==> src/rtl/uart_pkg.sv <==
// Shared UART definitions: frame width, default bit period and receiver state encoding.
// The transmitter side uses the same constants.
package uart_pkg;

    localparam int DATA_BITS            = 8;
    localparam int CLKS_PER_BIT_DEFAULT = 868;  // 100 MHz / 115200 baud

    typedef enum logic [2:0] {
        IDLE  = 3'd0,
        START = 3'd1,
        DATA  = 3'd2,
        STOP  = 3'd3,
        BREAK = 3'd4
    } rx_state_t;

endpackage

==> src/rtl/uart_rx_if.sv <==
// Byte stream from the UART receiver to its consumer.
// valid/ready: a byte moves on every clock edge where valid && ready; once valid rises,
// the source holds valid and rx_data_o steady until that edge. ready has no effect while valid is low.
interface uart_rx_if;
    import uart_pkg::*;

    logic [DATA_BITS-1:0] rx_data_o;
    logic                 valid;
    logic                 ready;

    modport master (output rx_data_o, output valid, input ready);
    modport slave  (input rx_data_o, input valid, output ready);

endinterface

==> src/rtl/uart_baud_timer.sv <==
// Free-running bit-period counter with synchronous clear.
// Produces strobes at the half-bit and full-bit points measured from the last clear.
module uart_baud_timer
    import uart_pkg::*;
#(
    parameter int CLKS_PER_BIT = CLKS_PER_BIT_DEFAULT
) (
    input  logic clk_i,
    input  logic nreset_i,
    input  logic clr,
    output logic half_tick,
    output logic full_tick
);

    localparam int CNT_W = $clog2(CLKS_PER_BIT);

    logic [CNT_W-1:0] cnt;

    always_ff @(posedge clk_i) begin
        if (!nreset_i) begin
            cnt <= '0;
        end else if (clr || full_tick) begin
            cnt <= '0;
        end else begin
            cnt <= cnt + CNT_W'(1);
        end
    end

    assign half_tick = (cnt == CNT_W'(CLKS_PER_BIT / 2 - 1));
    assign full_tick = (cnt == CNT_W'(CLKS_PER_BIT - 1));

endmodule

==> src/rtl/uart_rx.sv <==
// 8N1 UART receiver: synchronizes rx_i, samples each bit at its centre and hands bytes
// out over a valid/ready holding register, flagging framing errors and overruns.
module uart_rx
    import uart_pkg::*;
#(
    parameter int CLKS_PER_BIT = CLKS_PER_BIT_DEFAULT
) (
    input  logic       clk_i,
    input  logic       nreset_i,
    input  logic       rx_i,
    uart_rx_if.master  stream,
    output logic       frame_err_o,
    output logic       overrun_o,
    output rx_state_t  state_dbg
);

    rx_state_t                state, state_next;
    logic [1:0]               sync;
    logic                     rx_s;
    logic [2:0]               bit_cnt;
    logic [DATA_BITS-1:0]     shift;
    logic [DATA_BITS-1:0]     rx_data;
    logic                     valid;
    logic                     timer_clr, half_tick, full_tick;
    logic                     sample_bit, deliver, frame_err_set;
    logic                     handshake, hold_full;

    assign rx_s      = sync[1];
    assign handshake = valid && stream.ready;
    // A full holding register that is not being drained this cycle cannot take a new byte.
    assign hold_full = valid && !stream.ready;

    uart_baud_timer #(.CLKS_PER_BIT(CLKS_PER_BIT)) u_timer (
        .clk_i     (clk_i),
        .nreset_i  (nreset_i),
        .clr       (timer_clr),
        .half_tick (half_tick),
        .full_tick (full_tick)
    );

    always_ff @(posedge clk_i) begin
        if (!nreset_i) begin
            state <= IDLE;
        end else begin
            state <= state_next;
        end
    end

    always_comb begin
        state_next    = state;
        timer_clr     = 1'b0;
        sample_bit    = 1'b0;
        deliver       = 1'b0;
        frame_err_set = 1'b0;
        case (state)
            IDLE: begin
                timer_clr = 1'b1;
                if (!rx_s) state_next = START;
            end
            START: begin
                if (half_tick) begin
                    timer_clr  = 1'b1;
                    state_next = rx_s ? IDLE : DATA;
                end
            end
            DATA: begin
                if (full_tick) begin
                    sample_bit = 1'b1;
                    if (bit_cnt == 3'(DATA_BITS - 1)) state_next = STOP;
                end
            end
            STOP: begin
                if (full_tick) begin
                    if (rx_s) begin
                        deliver    = 1'b1;
                        state_next = IDLE;
                    end else begin
                        frame_err_set = 1'b1;
                        state_next    = BREAK;
                    end
                end
            end
            BREAK: begin
                timer_clr = 1'b1;
                if (rx_s) state_next = IDLE;
            end
            default: state_next = IDLE;
        endcase
    end

    always_ff @(posedge clk_i) begin
        if (!nreset_i) begin
            sync        <= 2'b11;
            bit_cnt     <= '0;
            shift       <= '0;
            rx_data     <= '0;
            valid       <= 1'b0;
            frame_err_o <= 1'b0;
            overrun_o   <= 1'b0;
        end else begin
            sync        <= {sync[0], rx_i};
            frame_err_o <= frame_err_set;
            overrun_o   <= deliver && hold_full;
            if (sample_bit) begin
                shift   <= {rx_s, shift[DATA_BITS-1:1]};
                bit_cnt <= bit_cnt + 3'd1;
            end
            if (deliver && !hold_full) begin
                rx_data <= shift;
                valid   <= 1'b1;
            end else if (handshake) begin
                valid <= 1'b0;
            end
        end
    end

    assign stream.rx_data_o = rx_data;
    assign stream.valid     = valid;
    assign state_dbg        = state;

endmodule

==> src/flat_wrapper.sv <==
// flat-port wrapper written by rule: the top's interface ports become plain ports
module uart_rx_flat import uart_pkg::*;
#(
    parameter int CLKS_PER_BIT = CLKS_PER_BIT_DEFAULT
)
  (clk_i, nreset_i, rx_i, frame_err_o, overrun_o, state_dbg, stream_rx_data_o, stream_valid, stream_ready);
  uart_rx_if stream_i ();
  input  logic clk_i;
  input  logic nreset_i;
  input  logic rx_i;
  output logic frame_err_o;
  output logic overrun_o;
  output rx_state_t state_dbg;
  output wire logic [$bits(stream_i.rx_data_o)-1:0] stream_rx_data_o;
  output wire logic [$bits(stream_i.valid)-1:0] stream_valid;
  input wire logic [$bits(stream_i.ready)-1:0] stream_ready;
  assign stream_rx_data_o = stream_i.rx_data_o;
  assign stream_valid = stream_i.valid;
  assign stream_i.ready = stream_ready;
  uart_rx #(.CLKS_PER_BIT(CLKS_PER_BIT)) u_core (.clk_i(clk_i), .nreset_i(nreset_i), .rx_i(rx_i), .stream(stream_i), .frame_err_o(frame_err_o), .overrun_o(overrun_o), .state_dbg(state_dbg));
endmodule
==> config.mk <==
export PLATFORM = ihp-sg13g2
export DESIGN_NAME = uart_rx_flat
export DESIGN_NICKNAME = d
export VERILOG_FILES = /design/src/rtl/uart_pkg.sv /design/src/rtl/uart_rx_if.sv /design/src/rtl/uart_baud_timer.sv /design/src/rtl/uart_rx.sv /design/src/flat_wrapper.sv
export SDC_FILE = /design/constraint.sdc
export NUM_CORES = 1
export LEC_CHECK = 0
export BUFFER_PORTS_ARGS = -buffer_cell sg13g2_buf_4
export CAP_MARGIN = 20
export CORE_ASPECT_RATIO = 0.75
export CORE_MARGIN = 18
export CORE_UTILIZATION = 50
export DETAILED_ROUTE_END_ITERATION = 12
export PLACE_DENSITY = 0.8
export SETUP_SLACK_MARGIN = 0.4
export SYNTH_ARGS = -nofsm -noshare
export SYNTH_HDL_FRONTEND = slang
export SYNTH_SLANG_ARGS = --single-unit
==> constraint.sdc <==
create_clock -name clk_i -period 2.85 [get_ports clk_i]
set_input_delay 0.1425 -clock clk_i [delete_from_list [all_inputs] [get_ports clk_i]]
set_output_delay 0.1425 -clock clk_i [all_outputs]
set_load 0.005 [all_outputs]
# Word level (Yosys, flattened, before mapping)
# Index checks and enable logic that the tools add are counted.
# totals
romBits	0
output_inout_bits	14
mem_count	0
mem_bits_rw	0
regBits	37
in_bits	4
wordCells	57
latchBits	0
# classes
n_mux	19
eq_ne	13
order_cmp	0
n_div	0
shifts	0
n_reduce_logical	13
n_bitwise	1
n_mul	0
add_sub_neg	2
# op_table
cell	n
3-bit two-way mux	7
3-bit one-hot mux with 5 select lines	1
10-bit by 1-bit adder with 10-bit output, second input constant	1
10-bit equality test, second input constant	1
10-bit by 9-bit equality test with 1-bit output, second input constant	1
1-bit two-way mux	9
3-bit by 2-bit equality test with 1-bit output, second input constant	2
3-bit equality test, second input constant	2
2-bit by 1-bit inequality test with 1-bit output, second input constant	3
2-bit inequality test, second input constant	3
6-bit AND reduction	1
1-bit logical AND	4
2-bit OR reduction	2
3-bit by 1-bit adder with 3-bit output, second input constant	1
3-bit by 1-bit equality test with 1-bit output, second input constant	1
3-bit logical NOT	1
3-bit AND reduction	1
1-bit logical NOT	2
2-bit two-way mux	1
1-bit one-hot mux with 2 select lines	1
2-bit nonzero test	1
1-bit logical OR	1
1-bit inverter	1

# Logic depth before layout (Yosys ltp)
# Gate-level depths: netlist of the first run.
# depth
ltp_word	5
mapped_depth	6
ltp_nobuf	5

# Hierarchy
# From an unflattened synthesis of the first run, not the netlist that was laid out.
# hier_totals
cells_unflattened	171
hier_area_um2	3144.3
# modules_own_cells
module	area_each_um2	seq_area_each_um2	cells_per_inst	instances
uart_rx	2233.5	1322.7	117	1
uart_baud_timer	910.8	489.9	54	1

# Worst setup path before layout of the first run
# No wires, ideal clock.
# synth_timing
kind	reg-to-reg
from	reg u_core.state[1], in the netlist u_core.state_dbg[1]
to	reg u_core.rx_data[7], in the netlist u_core.stream.rx_data_o[7]
slack_ns	1.780
synth_period_minus_slack_ns	1.070
t_required_ns	2.733
setup_ns	0.117
n_path_buf	1
arrival_ns	0.953
path_stages_with_launch	7
path_cell_list	dfrbpq_1 -> nor2b_2 -> and2_1 -> nand4_1 -> buf_4 -> mux2_1 -> and2_1
# synth_via
elab_chain_len	3
# synth_lines
element	line_no	text
from (decl)	uart_rx.sv:17	rx_state_t state, state_next;
from (signal assigned)	uart_rx.sv:45	state <= state_next;
3-bit by 2-bit equality test with 1-bit output	uart_rx.sv:55	case (state)
1-bit two-way mux	uart_rx.sv:55	
1-bit logical AND	uart_rx.sv:108	if (deliver && !hold_full) begin
to (signal assigned)	uart_rx.sv:109	rx_data <= shift;
to (decl)	uart_rx.sv:22	logic [DATA_BITS-1:0] rx_data;
# No other way between the ends.
# A chain may end at the register's enable or synchronous reset.

# Worst setup path in the final report of the first run
# layout_timing
from	reg u_core.state[1], in the netlist u_core.state_dbg[1]
to	reg u_core.rx_data[2], in the netlist u_core.stream.rx_data_o[2]
# Same word-level chain as after synthesis.

==> key figures, run 1 <==
Worst setup path
  – Crit path cell chain: nor2b_2, and2_1, nand4_1, mux2_1, and2_1
  – Slowest CP cell: nand4_1
  – WP data arrival: 1690 ps
  – CP dominant cell by count: and2_1
  – Worst Setup End Kind: flop
  – Crit-path max FO: 8
  – CP max stage delay: 540 ps
  – Worst setup path class: flop to flop
  – Worst setup SP type: flop
  – Crit path required time: 2960 ps

Global routing
  – Total gr overflow: 0
  – Largest net degree at the start of global routing: 9
  – First-pass GRT wire length: 7510 um
  – Initial antenna violation count: 0
  – GRT Total Usage: 0.0516
  – Vias in the first global route: 1321

Job
  – Max Cap Violations: 0

Die
  – Initial Utilization: 0.514
  – Well Taps: 0
  – # IOs: 18
  – Die height: 106 um
  – Die X: 129 um
  – Row count: 18
  – Die area: 13600 um2
  – Core box area: 6270 um2

Power
  – Power density over the cells: 248 nW/um2
  – Peak VDD IR: 1.21 mV
  – P_leak: 169 nW

Layout
  – Layout area overhead: 19.6%
  – Share of cells above drive strength 1: 0.128
  – Final cell count without fillers: 234
  – Nets: 237
  – Most frequent cells in the layout: 37 x dfrbpq_1, 37 x tiehi, 26 x buf_4
  – Ant. Diodes: 0
  – Final Util: 0.615
  – Layout fillers: 321

Clock tree
  – Clock insertion delay at the later pin of the skew report: 220 ps
  – Longest Clk Path Bufs: 2
  – PostCTS Resize Cnt: 0
  – Hold buffer count at cts: 0
  – CTS clock-pin slew for the worst setup and hold paths: 40 ps
  – Cts bufs inserted: 9
  – CTS tree: built
  – Post-CTS setup buffers: 0
  – Clock Root Buffer: buf_4
  – H-tree Lvls: 3
  – # clock sinks: 37

STA
  – Max-fanout violation count: 0
  – RSZ-0062 raised after global routing: false
  – Setup TNS: 0 ps
  – Post-layout min period: 1590 ps
  – Setup Skew: 4.86 ps
  – Fin. Hold Viols: 0
  – Relative slew margins: 0.748
  – Highest Clock Rate: 631 MHz
  – Tcrit/Tclk final: 0.556
  – Worst Max-Slew Pin Slew: 632 ps
  – Finish-stage setup viols: 0
  – Slew Viols, Final: 0

Detailed routing
  – Routed Antenna Nets: 0
  – Vias/cell: 5.15
  – DR iter-0 viols: 48
  – Avg WL per Cell: 19.0 um
  – Vias: 1206
  – Drt first pass iters: 4
  – Final wirelength: 4440 um
  – Remaining DRCs: 0

Placed design
  – Final GP Congestion: 0.449
  – IO Port Bufs: 17
  – Inst Count DP: 222
  – Post-DP HPWL: 3490 um

Synthesis
  – Netlist Area Pre-Place: 3220 um2
  – Post-Synthesis Cells: 170
  – Mean Syn Cell Area: 19.0 um2
  – Syn. warnings: 1
  – Sequential share of the synthesized area: 0.563
  – Register bit count reported by yosys: 37
  – Netlist cell types: 28

Hold path
  – Worst min-delay path class: input port to flop

Outcome
  – Run status: completed
report_power, final:
part	internal (mW)	switching [mW]
Sequential	0.701	0.00230
Combinational	0.00666	0.0125
Clock	0.119	0.115
cells in the mapped netlist:
cell | number | area [um2]
a21o_1 | 2 | 25.4
a21oi_1 | 2 | 18.1
a22oi_1 | 2 | 21.7
and2_1 | 20 | 181
and3_1 | 2 | 25.4
and4_1 | 1 | 14.5
buf_1 | 4 | 29.0
buf_2 | 1 | 9.07
buf_4 | 2 | 29.0
dfrbpq_1 | 37 | 1810
inv_1 | 4 | 21.8
mux2_1 | 16 | 290
nand2_1 | 9 | 65.3
nand2b_1 | 4 | 36.3
nand3_1 | 8 | 72.6
nand3b_1 | 1 | 12.7
nand4_1 | 6 | 65.3
nor2_1 | 20 | 145
nor2b_1 | 1 | 9.07
nor2b_2 | 4 | 50.8
nor3_1 | 2 | 18.1
nor4_1 | 1 | 10.9
o21ai_1 | 7 | 63.5
or3_1 | 1 | 12.7
or4_1 | 1 | 14.5
tiehi | 1 | 7.26
xnor2_1 | 6 | 87.1
xor2_1 | 5 | 72.6
kinds of logic after synthesis:
kind of cell | after synthesis | share of synthesized area
AOI/OAI and AO/OA | 13 | 0.0400
xor gates and xnor gates | 11 | 0.0496
buffers and inverters | 11 | 0.0276
DFF | 37 | 0.563
muxes | 16 | 0.0901
other | 1 | 0.00225
and+or+nand+nor | 81 | 0.228
per-layer routing:
metal | routed length [um] | track usage | vias up
Metal3 | 2000 | 0.0874 | 22
Metal2 | 2370 | 0.123 | 490
Metal4 | 68 | 0 | 0
Metal5 | 0 | 0 | -
Metal1 | - | - | 694
layout make-up:
cell class	count	area [um2]	share of cell area
timing repair buffer	23	290	0.0753
multi-input combinational	121	1310	0.341
clock inverter	3	16.3	0.00424
clock buffer	9	131	0.0339
sequential	37	1810	0.470
inverter	4	21.8	0.00565
tie	37	269	0.0697
critical path, delay by kind of cell (launching register included):
kind	cells	cell delay, ps
DFF	1	260
and+or+nand+nor	4	960
muxes	1	250
through the flow:
stage	area (um2)	worst slack (ps)	hold WS, ps	power [mW]
floorplan	3480	1780	239	0.725
global placement	3710	1280	256	0.730
detailed placement	3710	1260	261	0.730
CTS	3850	1250	66.3	0.964
global route	3850	1150	54.4	0.988
finish	3850	1260	77.4	0.956
sequential cells by signal (all words and copies together) (netlist names):
register / flops
u_core.u_timer.cnt: 10
u_core.shift: 8
u_core.stream.rx_data_o: 8
u_core.bit_cnt: 3
u_core.state_dbg: 3
u_core.sync: 2
u_core.frame_err_o: 1
u_core.overrun_o: 1
u_core.stream.valid: 1
final timing paths:
check                                                 startpoint                                      end  slack, ps  cells past startpoint
worst max-delay path            u_core.state_dbg[1]$_SDFFE_PN0P_  u_core.stream.rx_data_o[2]$_SDFFE_PN0P_       1260                      5
worst min-delay path                                        rx_i                u_core.sync[0]$_SDFF_PN1_         80                      2
worst min register to register         u_core.sync[0]$_SDFF_PN1_                u_core.sync[1]$_SDFF_PN1_        270                      1
worst max register to register  u_core.state_dbg[1]$_SDFFE_PN0P_  u_core.stream.rx_data_o[2]$_SDFFE_PN0P_       1260                      5
Note: power is estimated with default switching activity, not from simulation.
==> inputs of run 2 (changes only) <==
--- a/config.mk
+++ b/config.mk
@@ -11,7 +11,7 @@
 export CORE_MARGIN = 18
 export CORE_UTILIZATION = 50
 export DETAILED_ROUTE_END_ITERATION = 12
-export PLACE_DENSITY = 0.8
+export PLACE_DENSITY = 0.83
 export SETUP_SLACK_MARGIN = 0.4
 export SYNTH_ARGS = -nofsm -noshare
 export SYNTH_HDL_FRONTEND = slang
==> constraint.sdc (replaced) <==
create_clock -name clk_i -period 1.4 [get_ports clk_i]
set_input_delay 0.07 -clock clk_i [delete_from_list [all_inputs] [get_ports clk_i]]
set_output_delay 0.07 -clock clk_i [all_outputs]
set_load 0.005 [all_outputs]
==> key figures, run 2 (synthesized netlist as in run 1, its figures left out) <==
Power
  – Logic gate share of total power: 0.025 (+0.005)
  – Peak VDD IR: 3.97 mV (+230%)
  – Flop pwr share: 0.718 (-0.018)
  – Pint: 1.71 mW (+110%)
  – Sw Pwr: 0.284 mW (+120%)
  – Clk pwr share: 0.258 (+0.014)
  – P_leak: 151 nW (-11%)
  – Power density over the cells: 469 nW/um2 (+89%)
  – Tot Pwr: 2.00 mW (+110%)
  – Sw frac: 0.142 (+0.00654)

Hold path
  – Worst min-delay path class: input port to flop

Worst setup path
  – Worst setup SP type: flop
  – Crit path cell chain: nor2b_2, and4_2, nand3_1, buf_8, mux2_1, and2_1
  – Crit path required time: 1510 ps (-1450 ps)
  – Crit-path max FO: 8 (unchanged)
  – WP data arrival: 1240 ps (-450 ps)
  – Worst setup path class: flop to flop
  – CP max stage delay: 220 ps (-320 ps)
  – Worst Setup End Kind: flop
  – Slowest CP cell: and4_2

Layout
  – Share of cells above drive strength 1: 0.275 (+0.147)
  – Layout fillers: 308 (-4.0%)
  – Nets: 262 (+11%)
  – Layout area overhead: 32.2%
  – Commonest non-fill, non-tap cell in the layout: tiehi
  – Ant. Diodes: 0 (unchanged)
  – Most flops, register: u_core.u_timer.cnt
  – Most frequent cells in the layout: 37 x tiehi, 28 x buf_4, 27 x dfrbpq_1
  – Largest register FFs: 10 (unchanged)

Clock tree
  – CTS clock-pin slew for the worst setup and hold paths: 40 ps (about the same)
  – Clock Root Buffer: buf_4
  – # clock sinks: 37 (unchanged)
  – Cts bufs inserted: 9 (unchanged)
  – CTS tree: built
  – H-tree Lvls: 3 (unchanged)
  – Longest Clk Path Bufs: 2 (unchanged)
  – Clock insertion delay at the later pin of the skew report: 230 ps (about the same)

Detailed routing
  – Routed Antenna Nets: 0 (unchanged)
  – Vias: 1381 (+15%)
  – Remaining DRCs: 0 (unchanged)
  – Vias/cell: 5.27 (+2.3%)
  – Drt first pass iters: 4 (unchanged)
  – DR iter-0 viols: 113 (+140%)
  – Avg WL per Cell: 20.7 um (+9.3%)
  – Final wirelength: 5430 um (+22%)

Die
  – Well Taps: 0 (unchanged)
  – Die X: 129 um (unchanged)
  – Initial Utilization: 0.514 (unchanged)
  – Die height: 106 um (unchanged)
  – Die area: 13600 um2 (unchanged)
  – Row count: 18 (unchanged)
  – Core box area: 6270 um2 (unchanged)
  – # IOs: 18 (unchanged)

Global routing
  – Largest net degree at the start of global routing: 9 (unchanged)
  – First-pass GRT wire length: 8760 um (+17%)
  – GRT Total Usage: 0.0610 (+0.00939)
  – Vias in the first global route: 1411 (+6.8%)
  – Total gr overflow: 0 (unchanged)
  – Initial antenna violation count: 0 (unchanged)

STA
  – Fin. Hold Viols: 0 (unchanged)
  – Relative slew margins: 0.927 (+0.180)
  – Highest Clock Rate: 888 MHz (+41%)
  – Tcrit/Tclk final: 0.805 (+0.248)
  – Slew Viols, Final: 0 (unchanged)
  – RSZ-0062 raised after global routing: true
  – Max-fanout violation count: 0 (unchanged)
  – Worst Max-Slew Pin Slew: 182 ps (-450 ps)
  – Setup TNS: 0 ps (unchanged)
  – Post-layout min period: 1130 ps (-460 ps)
  – Finish-stage setup viols: 0 (unchanged)
  – Setup Skew: 5.23 ps (+0.372 ps)

Placed design
  – IO Port Bufs: 17 (unchanged)
  – Final GP Congestion: 0.448 (about the same)
  – Post-DP HPWL: 3580 um (+2.4%)

Outcome
  – Run status: completed

Job
  – Max Cap Violations: 0 (unchanged)
-- run 2: per-stage QoR --
stage	setup slack [ps]	hold slack, ps	std cells	cell area [um2]	util
after CTS	299	18.9	258	4140	0.661
after global routing	215	0.743	262	4260	0.679
final	274	27.4	262	4260	0.679
after global placement	151	231	224	3720	0.594
after detailed placement	138	235	224	3720	0.594
after floorplan	373	167	206	3490	-
-- run 2: power by group through the flow --
stage | clock network [mW] | registers [mW] | logic, mW
after floorplan | 0 | 1.45 | 0.0277
after global placement | 0 | 1.45 | 0.0373
after detailed placement | 0 | 1.45 | 0.0379
after CTS | 0.530 | 1.43 | 0.0431
after global routing | 0.572 | 1.43 | 0.0551
final | 0.515 | 1.43 | 0.0491
-- run 2: final cells by class --
| cell class | count | area (um2) | area share |
|---|---|---|---|
| multi-input cells | 121 | 1400 | 0.329 |
| tie cells | 37 | 269 | 0.0630 |
| inverters | 4 | 21.8 | 0.00511 |
| flip-flops and latches | 37 | 1830 | 0.430 |
| clock inverters | 3 | 16.3 | 0.00383 |
| repair buffers | 48 | 568 | 0.133 |
| clock buffers | 12 | 152 | 0.0358 |
-- run 2: repair_timing --
item                                   CTS  global route
gates resized for setup                 25            18
endpoints found under the hold margin    1             0
hold buffers                             1             0
setup buffers                           18             4
setup endpoints to repair               31            34
pin swaps                               17            16
-- run 2: path summary, 6_finish.rpt --
path | start | end | slack [ps] | cells after the start
setup / recovery | u_core.u_timer.cnt[9]$_SDFF_PP0_ | u_core.shift[4]$_SDFFE_PN0P_ | 270 | 6
hold / removal | nreset_i | u_core.u_timer.cnt[0]$_SDFF_PP0_ | 30 | 3
setup reg to reg | u_core.u_timer.cnt[9]$_SDFF_PP0_ | u_core.shift[4]$_SDFFE_PN0P_ | 270 | 6
hold reg to reg | u_core.sync[0]$_SDFF_PN1_ | u_core.sync[1]$_SDFF_PN1_ | 280 | 1
-- run 2: worst max-delay path, delay by kind of cell, from the launching register on --
kind / cells / cell delay (ps)
DFF: 1 / 190
and+or+nand+nor: 4 / 560
buffers and inverters: 1 / 130
muxes: 1 / 140
-- run 2: per-layer routing --
layer   track usage  up-vias  part of all wire  wire length, um
Metal4      0.00142        3             0.026              140
Metal2        0.167      602              0.57             3120
Metal3       0.0855       32              0.40             2150
Metal1            -      744                 -                -
Metal5            0        -            0.0031               17
